==> src/rtl/timer_pkg.sv <==
// Shared definitions for the two-mode timer: run-state encoding, mode
// constants and the mode-B preset step.
package timer_pkg;

    typedef enum logic [1:0] {
        IDLE  = 2'd0,
        RUN   = 2'd1,
        PAUSE = 2'd2,
        DONE  = 2'd3
    } timerState_e;

    localparam logic MODE_A      = 1'b0;
    localparam logic MODE_B      = 1'b1;
    localparam int   PRESET_STEP = 30;

endpackage

==> src/rtl/tick_prescaler.sv <==
// Divides the system clock down to the 1 s boundary: counts 0..TICK_DIV-1
// while enabled, holds when disabled, and flags the terminal value.
module tick_prescaler #(
    parameter int TICK_DIV = 50_000_000
) (
    input  logic clk,
    input  logic rst,
    input  logic enable,
    input  logic clear,
    output logic wrap
);

    localparam int PW = (TICK_DIV > 2) ? $clog2(TICK_DIV) : 1;
    localparam logic [PW-1:0] LAST = PW'(TICK_DIV - 1);

    logic [PW-1:0] presc;

    always_ff @(posedge clk or negedge rst) begin
        if (!rst) begin
            presc <= '0;
        end else if (clear) begin
            presc <= '0;
        end else if (enable) begin
            presc <= (presc == LAST) ? '0 : presc + 1'b1;
        end
    end

    // Raw terminal flag; the owner decides in which states it means a tick.
    assign wrap = (presc == LAST);

endmodule

==> src/rtl/timer_run_ctrl.sv <==
// Run controller for the two-mode timer (count-up stopwatch / count-down preset).
// Optional build macro TIMER_ALARM_EN adds a blinking alarm output in DONE.
module timer_run_ctrl
    import timer_pkg::*;
#(
    parameter int TICK_DIV = 50_000_000,
    parameter int CNT_W    = 12
) (
    input  logic             clk,
    input  logic             rst,
    input  logic             mode_sel,
    input  logic [2:0]       time_control,
    input  logic             start_stop,
    input  logic             clear,
    output logic [CNT_W-1:0] count,
    output logic             tick,
    output logic             running,
`ifdef TIMER_ALARM_EN
    output logic             done,
    output logic             alarm
`else
    output logic             done
`endif
);

    localparam logic [CNT_W-1:0] CNT_MAX = {CNT_W{1'b1}};

    timerState_e      state, nextState;
    logic [CNT_W-1:0] nextCount;
    logic [CNT_W-1:0] preset;
    logic [CNT_W-1:0] loadVal;
    logic             modeQ;
    logic [2:0]       ctrlQ;
    logic             changeDet;
    logic             wrap;
    logic             prescEnable;
    logic             prescClear;

    assign preset    = (CNT_W'(time_control) + CNT_W'(1)) * CNT_W'(PRESET_STEP);
    assign loadVal   = (mode_sel == MODE_B) ? preset : '0;
    assign changeDet = (mode_sel != modeQ) || ((time_control != ctrlQ) && (mode_sel == MODE_B));

`ifdef TIMER_ALARM_EN
    assign prescEnable = (state == RUN) || (state == DONE);
    assign prescClear  = (state == IDLE);
`else
    assign prescEnable = (state == RUN);
    assign prescClear  = (state == IDLE) || (state == DONE);
`endif

    tick_prescaler #(
        .TICK_DIV (TICK_DIV)
    ) uPresc (
        .clk    (clk),
        .rst    (rst),
        .enable (prescEnable),
        .clear  (prescClear),
        .wrap   (wrap)
    );

    assign tick = (state == RUN) && wrap;

    // A terminal tick overrides a simultaneous pause request.
    always_comb begin
        nextState = state;
        nextCount = count;
        if (clear || changeDet) begin
            nextState = IDLE;
            nextCount = loadVal;
        end else begin
            unique case (state)
                IDLE: begin
                    nextCount = loadVal;
                    if (start_stop) nextState = RUN;
                end
                RUN: begin
                    if (start_stop) nextState = PAUSE;
                    if (tick) begin
                        if (mode_sel == MODE_A) begin
                            if (count != CNT_MAX) nextCount = count + 1'b1;
                            if (count >= CNT_MAX - CNT_W'(1)) nextState = DONE;
                        end else begin
                            if (count != '0) nextCount = count - 1'b1;
                            if (count <= CNT_W'(1)) nextState = DONE;
                        end
                    end
                end
                PAUSE: begin
                    if (start_stop) nextState = RUN;
                end
                DONE: begin
                    if (start_stop) begin
                        nextState = IDLE;
                        nextCount = loadVal;
                    end
                end
                default: nextState = IDLE;
            endcase
        end
    end

    always_ff @(posedge clk or negedge rst) begin
        if (!rst) begin
            state   <= IDLE;
            count   <= '0;
            modeQ   <= 1'b0;
            ctrlQ   <= 3'd0;
            running <= 1'b0;
            done    <= 1'b0;
`ifdef TIMER_ALARM_EN
            alarm   <= 1'b0;
`endif
        end else begin
            state   <= nextState;
            count   <= nextCount;
            modeQ   <= mode_sel;
            ctrlQ   <= time_control;
            running <= (nextState == RUN);
            done    <= (nextState == DONE);
`ifdef TIMER_ALARM_EN
            alarm   <= ((state == DONE) && (nextState == DONE)) ? (alarm ^ wrap) : 1'b0;
`endif
        end
    end

endmodule

==> config.mk <==
export PLATFORM = ihp-sg13g2
export DESIGN_NAME = timer_run_ctrl
export DESIGN_NICKNAME = d
export VERILOG_FILES = /design/src/rtl/timer_pkg.sv /design/src/rtl/tick_prescaler.sv /design/src/rtl/timer_run_ctrl.sv
export SDC_FILE = /design/constraint.sdc
export NUM_CORES = 1
export LEC_CHECK = 0
export BUFFER_PORTS_ARGS = -buffer_cell sg13g2_buf_2
export CORE_MARGIN = 22
export CORE_UTILIZATION = 35
export DETAILED_ROUTE_END_ITERATION = 8
export GPL_TIMING_DRIVEN = 0
export PLACE_DENSITY = 0.55
export SYNTH_ARGS = -nofsm -noshare
export SYNTH_HDL_FRONTEND = slang
export SYNTH_SLANG_ARGS = --single-unit
==> constraint.sdc <==
create_clock -name clk -period 1.6 [get_ports clk]
set_clock_uncertainty 0.15 [all_clocks]
set_input_delay 0.08 -clock clk [delete_from_list [all_inputs] [get_ports clk]]
set_output_delay 0.08 -clock clk [all_outputs]
set_load 0.01 [all_outputs]
==> flow_summary.json, run 1 <==
{
  "arrival_ns": 1.52,
  "hold_path_class": "primary input to flop",
  "syn_area_um2": 5260,
  "grt_pass1_vias": 2854,
  "ioPinCount": 23,
  "firstDrtPassIters": 4,
  "end_kind": "flop",
  "ant_nets": 0,
  "synth-simple-area-share": 0.313,
  "port_buffers": 22,
  "power_density_nw_per_um2": 360,
  "yosys_register_bits": 46,
  "maxSlewHeadroom": 0.879,
  "avgRoutedWirePerCell_um": 26.2,
  "dieArea_um2": 27800,
  "hold_viol": 0,
  "place_inst": 394,
  "setup_tns_ns": 0,
  "drive_gt1_frac": 0.186,
  "syn_to_final_growth_pct": 17.9,
  "cts_root_buffer": "buf_4",
  "avgSynthCellArea_um2": 15.1,
  "drv_cap": 0,
  "status": "finished, final reports clean",
  "htree_levels": 3,
  "finalNonFillerCells": 435,
  "netlist_instances": 348,
  "rows": 32,
  "die_y_um": 167,
  "synth-xor-area-share": 0.0579,
  "netlist_top_cells_count": "46 x dfrbpq_1, 37 x o21ai_1, 31 x nor2_1",
  "cts_buffers": 9,
  "synth_compound_area_frac": 0.143,
  "crit_family": "simple AND/OR/NAND/NOR gates",
  "overflow": 0,
  "p_leak_uw": 0.558,
  "yosysWarnings": 1,
  "required_ns": 1.55,
  "clock_path_buffers": 2,
  "place.gp.congestion": 0.497,
  "grt_max_degree": 9,
  "final_core_util": 0.419,
  "final_max_slew_viol_count": 0,
  "antenna_found_initial": 0,
  "worst_slew_pin_slew_ns": 0.303,
  "synth.most_common_cell": "dfrbpq_1",
  "hpwl_um": 8280,
  "setup_violations": 0,
  "grt_pass1_wl_um": 18300,
  "rsz0062_at_grt": "true",
  "fill_cells": 951,
  "path_buf_inv": 2,
  "drt_iter0_drc": 126,
  "synthDominantCellAreaShare": 0.428,
  "dominantRegCellSynth": "dfrbpq_1",
  "grt.total_usage": 0.0566,
  "n_tap_cell": 0,
  "clk_pin_slew_worst_paths_ns": 0.05,
  "clkSinkCount": 46,
  "dieWidth_um": 167,
  "synth_fp_nets": 356,
  "irDropWorstVdd_mv": 3.65,
  "drv_fanout": 0,
  "period_share": 0.984,
  "vias": 2831,
  "viasPerCell": 6.51,
  "worstPathMaxFanout": 6,
  "fin_crit_ns": 1.57,
  "seq_area_frac_synth": 0.428,
  "yosys.area.top_type": "dfrbpq_1",
  "cp_common_cell": "nand4_1",
  "diodes": 0,
  "synth_mux_area_frac": 0.0207,
  "start_util": 0.355,
  "finalPower_uw": 2230,
  "nets": 443,
  "max_freq_ghz": 0.635,
  "synth_comb_area_leader": "simple AND/OR/NAND/NOR gates",
  "critPathSlowestCell": "and4_2",
  "totalWireLength_um": 11400,
  "drc": 0,
  "clk_latency_ns": 0.24,
  "ys_top_cells_by_area": "dfrbpq_1 43%, o21ai_1 6.4%, nor2_1 4.3%",
  "cts_tree": "built",
  "coreArea_um2": 14800,
  "slowest_delay_ns": 0.21,
  "criticalPathCategory": "flop to flop",
  "synth.distinct_cells": 31,
  "crit_chain": "and4_2 -> nand4_1 -> nor4_2 -> buf_2 -> buf_8 -> nand4_1 -> or3_1 -> o21ai_1",
  "cp-start-kind": "flop"
}
==> layer usage <==
metal / up-vias / wire length (um) / GRT usage / part of all wire
Metal4: 0 / 232 / 0 / 0.020
Metal2: 1326 / 5910 / 0.139 / 0.52
Metal5: - / 0 / 0 / 0
Metal3: 51 / 5250 / 0.0927 / 0.46
Metal1: 1454 / - / - / -
==> flip-flops by register name (all words and copies together) (netlist names) <==
register	flops
uPresc.presc	26
count	12
ctrlQ	3
state	2
done	1
modeQ	1
running	1
==> repair_timing <==
action                                  in CTS  in global routing
setup buffers                               17                 10
pin swaps                                   14                 12
endpoints found under the setup margin      28                 28
gates resized for setup                     21                 16
endpoints found under the hold margin       10                  1
hold buffers                                 5                  1
==> metrics by stage <==
stage | setup WS, ns | area [um^2] | hold slack, ns
floorplan | 0.0303 | 5260 | -0.0378
global placement | -0.403 | 5460 | 0.0270
detailed placement | -0.440 | 5640 | 0.0299
CTS | -0.00630 | 6070 | 0.0000715
global route | -0.103 | 6200 | 0.0381
finish | 0.0262 | 6200 | 0.0477
==> final cells by class <==
class / count / area (um^2) / area share
sequential: 46 / 2270 / 0.366
clock inverter: 2 / 10.9 / 0.00175
inverter: 12 / 65.3 / 0.0105
buffer: 12 / 92.5 / 0.0149
multi-input combinational: 275 / 2870 / 0.463
clock buffer: 9 / 131 / 0.0211
timing repair buffer: 79 / 764 / 0.123
==> worst reg2reg max path: cells and delay by family (launching register included) <==
family | cells | stage delay (ns)
flip-flops | 1 | 0.20
buffers and inverters | 2 | 0.24
AO/OA/AOI/OAI | 1 | 0.04
AND/OR/NAND/NOR | 5 | 0.81
==> cells in the final DEF (no fill, tap or decap), types with 6 or more instances in the layout <==
cell | netlist | final
buf_1 | 12 | 40
buf_2 | 2 | 39
dfrbpq_1 | 46 | 38
o21ai_1 | 37 | 37
nor2_1 | 31 | 30
nand2_1 | 26 | 26
a21oi_1 | 22 | 22
nand3_1 | 18 | 18
inv_1 | 12 | 14
xor2_1 | 14 | 14
nand4_1 | 13 | 13
and2_1 | 12 | 12
buf_4 | 0 | 12
a22oi_1 | 9 | 9
nor2b_1 | 12 | 8
nand2b_1 | 9 | 8
dfrbpq_2 | 0 | 8
and4_1 | 9 | 7
xnor2_1 | 7 | 7
nor3_1 | 8 | 7
and3_1 | 6 | 6
nand3b_1 | 6 | 6
mux2_1 | 6 | 6
dlygate4sd3_1 | 0 | 6
==> report_power, final <==
group,internal (uW),switching (uW)
combinational,75.4,98.9
sequential,1570,13.1
clock,211,268
==> final timing paths <==
| path | slack, ns | startpoint | end | cells past startpoint |
|---|---|---|---|---|
| setup / recovery | 0.03 | uPresc.presc[3]$_DFFE_PN0P_ | count[9]$_DFFE_PN0P_ | 8 |
| hold / removal | 0.05 | time_control[0] | count[1]$_DFFE_PN0P_ | 5 |
| setup reg to reg | 0.03 | uPresc.presc[3]$_DFFE_PN0P_ | count[9]$_DFFE_PN0P_ | 8 |
| hold reg to reg | 0.15 | uPresc.presc[3]$_DFFE_PN0P_ | uPresc.presc[3]$_DFFE_PN0P_ | 2 |
| max in group asynchronous | 0.86 | rst | uPresc.presc[2]$_DFFE_PN0P_ | 3 |
| min in group asynchronous | 0.11 | rst | uPresc.presc[8]$_DFFE_PN0P_ | 2 |
==> cell families (layout without fill, tap and decap cells) <==
| family | Yosys count | in the layout |
|---|---|---|
| xor gates and xnor gates | 21 | 21 |
| and+or+nand+nor | 171 | 171 |
| buffers and inverters | 27 | 114 |
| muxes | 6 | 6 |
| AOI/OAI and AO/OA | 77 | 77 |
| DFF | 46 | 46 |
(Power assumes the default switching activity.)
==> run 2: changes to the inputs <==
--- a/config.mk
+++ b/config.mk
@@ -7,10 +7,10 @@
 export LEC_CHECK = 0
 export BUFFER_PORTS_ARGS = -buffer_cell sg13g2_buf_2
 export CORE_MARGIN = 22
-export CORE_UTILIZATION = 35
+export CORE_UTILIZATION = 46
 export DETAILED_ROUTE_END_ITERATION = 8
 export GPL_TIMING_DRIVEN = 0
-export PLACE_DENSITY = 0.55
+export PLACE_DENSITY = 0.68
 export SYNTH_ARGS = -nofsm -noshare
 export SYNTH_HDL_FRONTEND = slang
 export SYNTH_SLANG_ARGS = --single-unit
==> flow_summary.json, run 2 (synthesis results as in run 1) <==
{
  "vias": 2876,
  "post-place-ws_ns": -0.400,
  "setup_ws_ns": 0.0315,
  "cts_buffers": 9,
  "place_area_um2": 5640,
  "syn_to_final_growth_pct": 18.9,
  "required_ns": 1.56,
  "cts_root_buffer": "buf_4",
  "grt.total_usage": 0.0676,
  "post-route-cell-area_um2": 6260,
  "grt_max_degree": 9,
  "nets": 449,
  "rsz0062_at_grt": "true",
  "largest_reg_flops": 26,
  "worst_slew_pin_slew_ns": 0.334,
  "hold_viol": 0,
  "viasPerCell": 6.52,
  "drive_gt1_frac": 0.181,
  "dieArea_um2": 22800,
  "n_tap_cell": 0,
  "cts_tree": "built",
  "drt_iter0_drc": 165,
  "cp-start-kind": "flop",
  "overflow": 0,
  "criticalPathCategory": "flop to flop",
  "coreArea_um2": 11300,
  "port_buffers": 22,
  "hold_path_class": "primary input to flop",
  "final_common_cell": "buf_1",
  "clk_latency_ns": 0.24,
  "grt_pass1_vias": 2832,
  "max_freq_ghz": 0.638,
  "fin_crit_ns": 1.57,
  "maxSlewHeadroom": 0.867,
  "rows": 28,
  "totalWireLength_um": 11200,
  "hpwl_um": 7920,
  "arrival_ns": 1.53,
  "place.gp.congestion": 0.508,
  "final_max_slew_viol_count": 0,
  "die_y_um": 151,
  "top_regs": "uPresc.presc: 26 flops, count: 12 flops, ctrlQ: 3 flops",
  "antenna_found_initial": 0,
  "htree_levels": 3,
  "end_kind": "flop",
  "period_share": 0.980,
  "diodes": 0,
  "start_util": 0.467,
  "ant_nets": 0,
  "irDropWorstVdd_mv": 2.96,
  "drv_fanout": 0,
  "clk_pin_slew_worst_paths_ns": 0.05,
  "avgRoutedWirePerCell_um": 25.3,
  "setup_violations": 0,
  "worstPathMaxFanout": 8,
  "ioPinCount": 23,
  "grt_pass1_wl_um": 17300,
  "clkSinkCount": 46,
  "drc": 0,
  "drv_cap": 0,
  "largest_register": "uPresc.presc",
  "clock_path_buffers": 2,
  "dieWidth_um": 151,
  "firstDrtPassIters": 4,
  "final_cell_mix": "46 x buf_1, 39 x buf_2, 39 x dfrbpq_1, 37 x o21ai_1, 30 x nor2_1",
  "status": "finished, final reports clean",
  "power_density_nw_per_um2": 358,
  "p_leak_uw": 0.338
}
==> run 2: per-stage QoR <==
| step | hold slack, ns | util | cells | total power [uW] | TNS (ns) |
|---|---|---|---|---|---|
| after floorplan | -0.0378 | - | 348 | 1680 | 0 |
| final | 0.0244 | 0.555 | 441 | 2240 | 0 |
| after CTS | 0.0144 | 0.535 | 423 | 2230 | 0 |
| after detailed placement | 0.0268 | 0.500 | 394 | 1750 | -5.28 |
| after global routing | 0.0236 | 0.555 | 441 | 2310 | -0.331 |
| after global placement | 0.0266 | 0.484 | 370 | 1730 | -3.69 |
==> run 2: where the power goes <==
| part | internal [uW] | total, uW | switching [uW] |
|---|---|---|---|
| Sequential | 1570 | 1580 | 13.8 |
| Clock | 211 | 476 | 264 |
| Combinational | 79.5 | 181 | 101 |
| Total | 1860 | 2240 | 379 |
==> run 2: repair_timing <==
item,4_1_cts,5_1_grt
setup buffers,14,20
endpoints found under the setup margin,28,27
pin swaps,8,26
hold buffers,5,0
hold endpoints to repair,9,0
resized for setup,18,20
==> run 2: path summary, 6_finish.rpt <==
kind	cells past startpoint	slack, ns	endpoint	startpoint
worst min-delay path	4	0.02	count[6]$_DFFE_PN0P_	time_control[1]
worst min register to register	1	0.15	uPresc.presc[6]$_DFFE_PN0P_	uPresc.presc[6]$_DFFE_PN0P_
worst max-delay path	9	0.03	count[5]$_DFFE_PN0P_	count[0]$_DFFE_PN0P_
worst max register to register	9	0.03	count[5]$_DFFE_PN0P_	count[0]$_DFFE_PN0P_
min in group asynchronous	2	0.11	uPresc.presc[1]$_DFFE_PN0P_	rst
max in group asynchronous	4	0.61	state[0]$_DFF_PN0_	rst
==> run 2: metal layers <==
layer / global-route usage / vias up / wire [um]
Metal1: - / 1467 / -
Metal2: 0.167 / 1337 / 5700
Metal3: 0.110 / 72 / 5050
Metal4: 0 / 0 / 415
Metal5: 0 / - / 0
==> run 2: cell type report <==
cell class,instances,area [um^2]
Fill cell,656,5020
Multi-Input combinational cell,275,2880
Sequential cell,46,2270
Timing Repair Buffer,85,800
Clock buffer,9,131
Buffer,12,107
Inverter,12,65.3
Clock inverter,2,10.9
==> run 2: worst max-delay path: stages, from the launching register on <==
cell      delay (ns)
dfrbpq_2        0.20
buf_8           0.09
or4_1           0.25
nor3_2          0.12
a22oi_1         0.10
buf_1           0.11
buf_4           0.10
a21o_2          0.17
nand4_1         0.08
nand3_1         0.08
==> run 3: changes to the inputs <==
--- a/config.mk
+++ b/config.mk
@@ -7,10 +7,10 @@
 export LEC_CHECK = 0
 export BUFFER_PORTS_ARGS = -buffer_cell sg13g2_buf_2
 export CORE_MARGIN = 22
-export CORE_UTILIZATION = 46
+export CORE_UTILIZATION = 48
 export DETAILED_ROUTE_END_ITERATION = 8
 export GPL_TIMING_DRIVEN = 0
-export PLACE_DENSITY = 0.68
+export PLACE_DENSITY = 0.71
 export SYNTH_ARGS = -nofsm -noshare
 export SYNTH_HDL_FRONTEND = slang
 export SYNTH_SLANG_ARGS = --single-unit
==> flow_summary.json, run 3 (synthesis results as in run 1) <==
{
  "dieArea_um2": 22100,
  "cp-start-kind": "flop",
  "coreArea_um2": 10600,
  "syn_to_final_growth_pct": 19.1,
  "finalNonFillerCells": 445,
  "wl_metal3_um": 4800,
  "hold_path_class": "primary input to flop",
  "clk_latency_ns": 0.23,
  "p_sw_frac": 0.167,
  "metal4RoutedLength_um": 494,
  "clk_pin_slew_worst_paths_ns": 0.05,
  "grt_pass1_vias": 2856,
  "status": "finished, final reports clean",
  "clkSinkCount": 46,
  "vias": 2863,
  "post-place-ws_ns": -0.369,
  "setup_ws_ns": 0.0307,
  "final_max_slew_viol_count": 0,
  "hpwl_um": 7670,
  "drive_gt1_frac": 0.187,
  "max_freq_ghz": 0.637,
  "p_sw_uw": 371,
  "required_ns": 1.56,
  "ioPinCount": 23,
  "drv_fanout": 0,
  "hp-start": "time_control[1]",
  "worst_slew_pin_slew_ns": 0.287,
  "clock_path_buffers": 2,
  "hold_viol": 0,
  "fill_cells": 587,
  "p_int_uw": 1850,
  "multi_input_comb_area_um2": 2890,
  "p_seq_frac": 0.710,
  "rsz0062_at_grt": "true",
  "grt.total_usage": 0.0681,
  "clockPowerShare": 0.212,
  "overflow": 0,
  "top_regs": "uPresc.presc: 26 flops, count: 12 flops, ctrlQ: 3 flops",
  "rows": 27,
  "place_area_um2": 5640,
  "slowest_delay_ns": 0.20,
  "end_kind": "flop",
  "combPwrFrac": 0.078,
  "crit_family": "simple AND/OR/NAND/NOR gates",
  "wl_metal2_um": 5510,
  "antenna_found_initial": 0,
  "criticalPathCategory": "flop to flop",
  "start_util": 0.495,
  "fin_crit_ns": 1.57,
  "period_share": 0.981,
  "holdWs_ns": 0.0478,
  "dieWidth_um": 149,
  "nets": 453,
  "crit_path_start": "uPresc.presc[2]$_DFFE_PN0P_",
  "final_common_cell": "buf_1",
  "power_density_nw_per_um2": 355,
  "cts_tree": "built",
  "totalWireLength_um": 10800,
  "path_buf_inv": 2,
  "diodes": 0,
  "grt_max_degree": 9,
  "arrival_ns": 1.53,
  "grt_pass1_wl_um": 17300,
  "crit_chain": "and4_1 -> buf_8 -> nand4_1 -> nor4_2 -> buf_2 -> a21oi_2 -> nor2_2 -> mux2_1",
  "place_inst": 395,
  "die_y_um": 149,
  "place.gp.congestion": 0.484,
  "cts_buffers": 9,
  "p_leak_uw": 0.300,
  "r2r_start": "uPresc.presc[2]$_DFFE_PN0P_",
  "critPathSlowestCell": "dfrbpq_2",
  "worstPathMaxFanout": 7,
  "post-route-cell-area_um2": 6270,
  "avgRoutedWirePerCell_um": 24.3,
  "drt_iter0_drc": 229,
  "largest_register": "uPresc.presc",
  "htree_levels": 3,
  "regArea_um2": 2260,
  "cts_root_buffer": "buf_4",
  "firstDrtPassIters": 4,
  "setup_violations": 0,
  "ant_nets": 0,
  "maxSlewHeadroom": 0.886,
  "irDropWorstVdd_mv": 3.84,
  "drv_cap": 0,
  "final_core_util": 0.589,
  "rrSetupSlack_ns": 0.03,
  "final_cell_mix": "49 x buf_1, 41 x buf_2, 40 x dfrbpq_1, 37 x o21ai_1, 29 x nor2_1",
  "viasPerCell": 6.43,
  "port_buffers": 22,
  "drc": 0,
  "n_tap_cell": 0,
  "largest_reg_flops": 26
}
[run 3: cell count changes in the layout (fill, tap and decap cells not counted), moves of 2 or more]
cell   previous run  this run
buf_4            12        14
buf_8             4         1
buf_2            39        41
buf_1            46        49
[run 3: through the flow]
step	setup TNS [ns]	total power (uW)
final	0	2220
after global routing	-0.441	2290
after CTS	0	2230
after detailed placement	-5.15	1750
after global placement	-3.31	1730
after floorplan	0	1680
[run 3: routing by layer]
layer | share of wire | global-route usage | vias to the layer above
Metal1 | - | - | 1475
Metal2 | 0.51 | 0.169 | 1287
Metal3 | 0.44 | 0.108 | 101
Metal4 | 0.046 | 0.00297 | 0
Metal5 | 0 | 0 | -
[run 3: layout make-up]
cell class / instances / area share
Clock buffer: 9 / 0.0209
Clock inverter: 2 / 0.00174
Sequential cell: 46 / 0.361
Inverter: 12 / 0.0104
Multi-Input combinational cell: 275 / 0.461
Buffer: 12 / 0.0171
Timing Repair Buffer: 89 / 0.127
[run 3: power groups by stage]
stage	logic, uW	registers, uW	clock network, uW
after floorplan	79.0	1600	0
after global placement	131	1600	0
after detailed placement	148	1600	0
after CTS	166	1580	484
after global routing	187	1580	525
final	173	1580	471
[run 3: timing repair]
| action | in CTS | in global routing |
|---|---|---|
| pin swaps | 11 | 16 |
| hold buffers | 5 | 0 |
| setup buffers | 22 | 15 |
| hold endpoints to repair | 9 | 0 |
| resized for setup | 18 | 21 |
| setup endpoints to repair | 28 | 29 |
[run 3: worst paths after layout]
check                      cells after the start                            to
setup / recovery                               8          count[6]$_DFFE_PN0P_
hold / removal                                 4          count[2]$_DFFE_PN0P_
setup reg to reg                               8          count[6]$_DFFE_PN0P_
hold reg to reg                                1   uPresc.presc[6]$_DFFE_PN0P_
max in group asynchronous                      4  uPresc.presc[10]$_DFFE_PN0P_
min in group asynchronous                      3            ctrlQ[2]$_DFF_PN0_
[run 3: worst min-delay path: stages]
cell and delay (ns):
buf_2 0.08, nand3b_1 0.08, o21ai_1 0.05, mux2_1 0.11
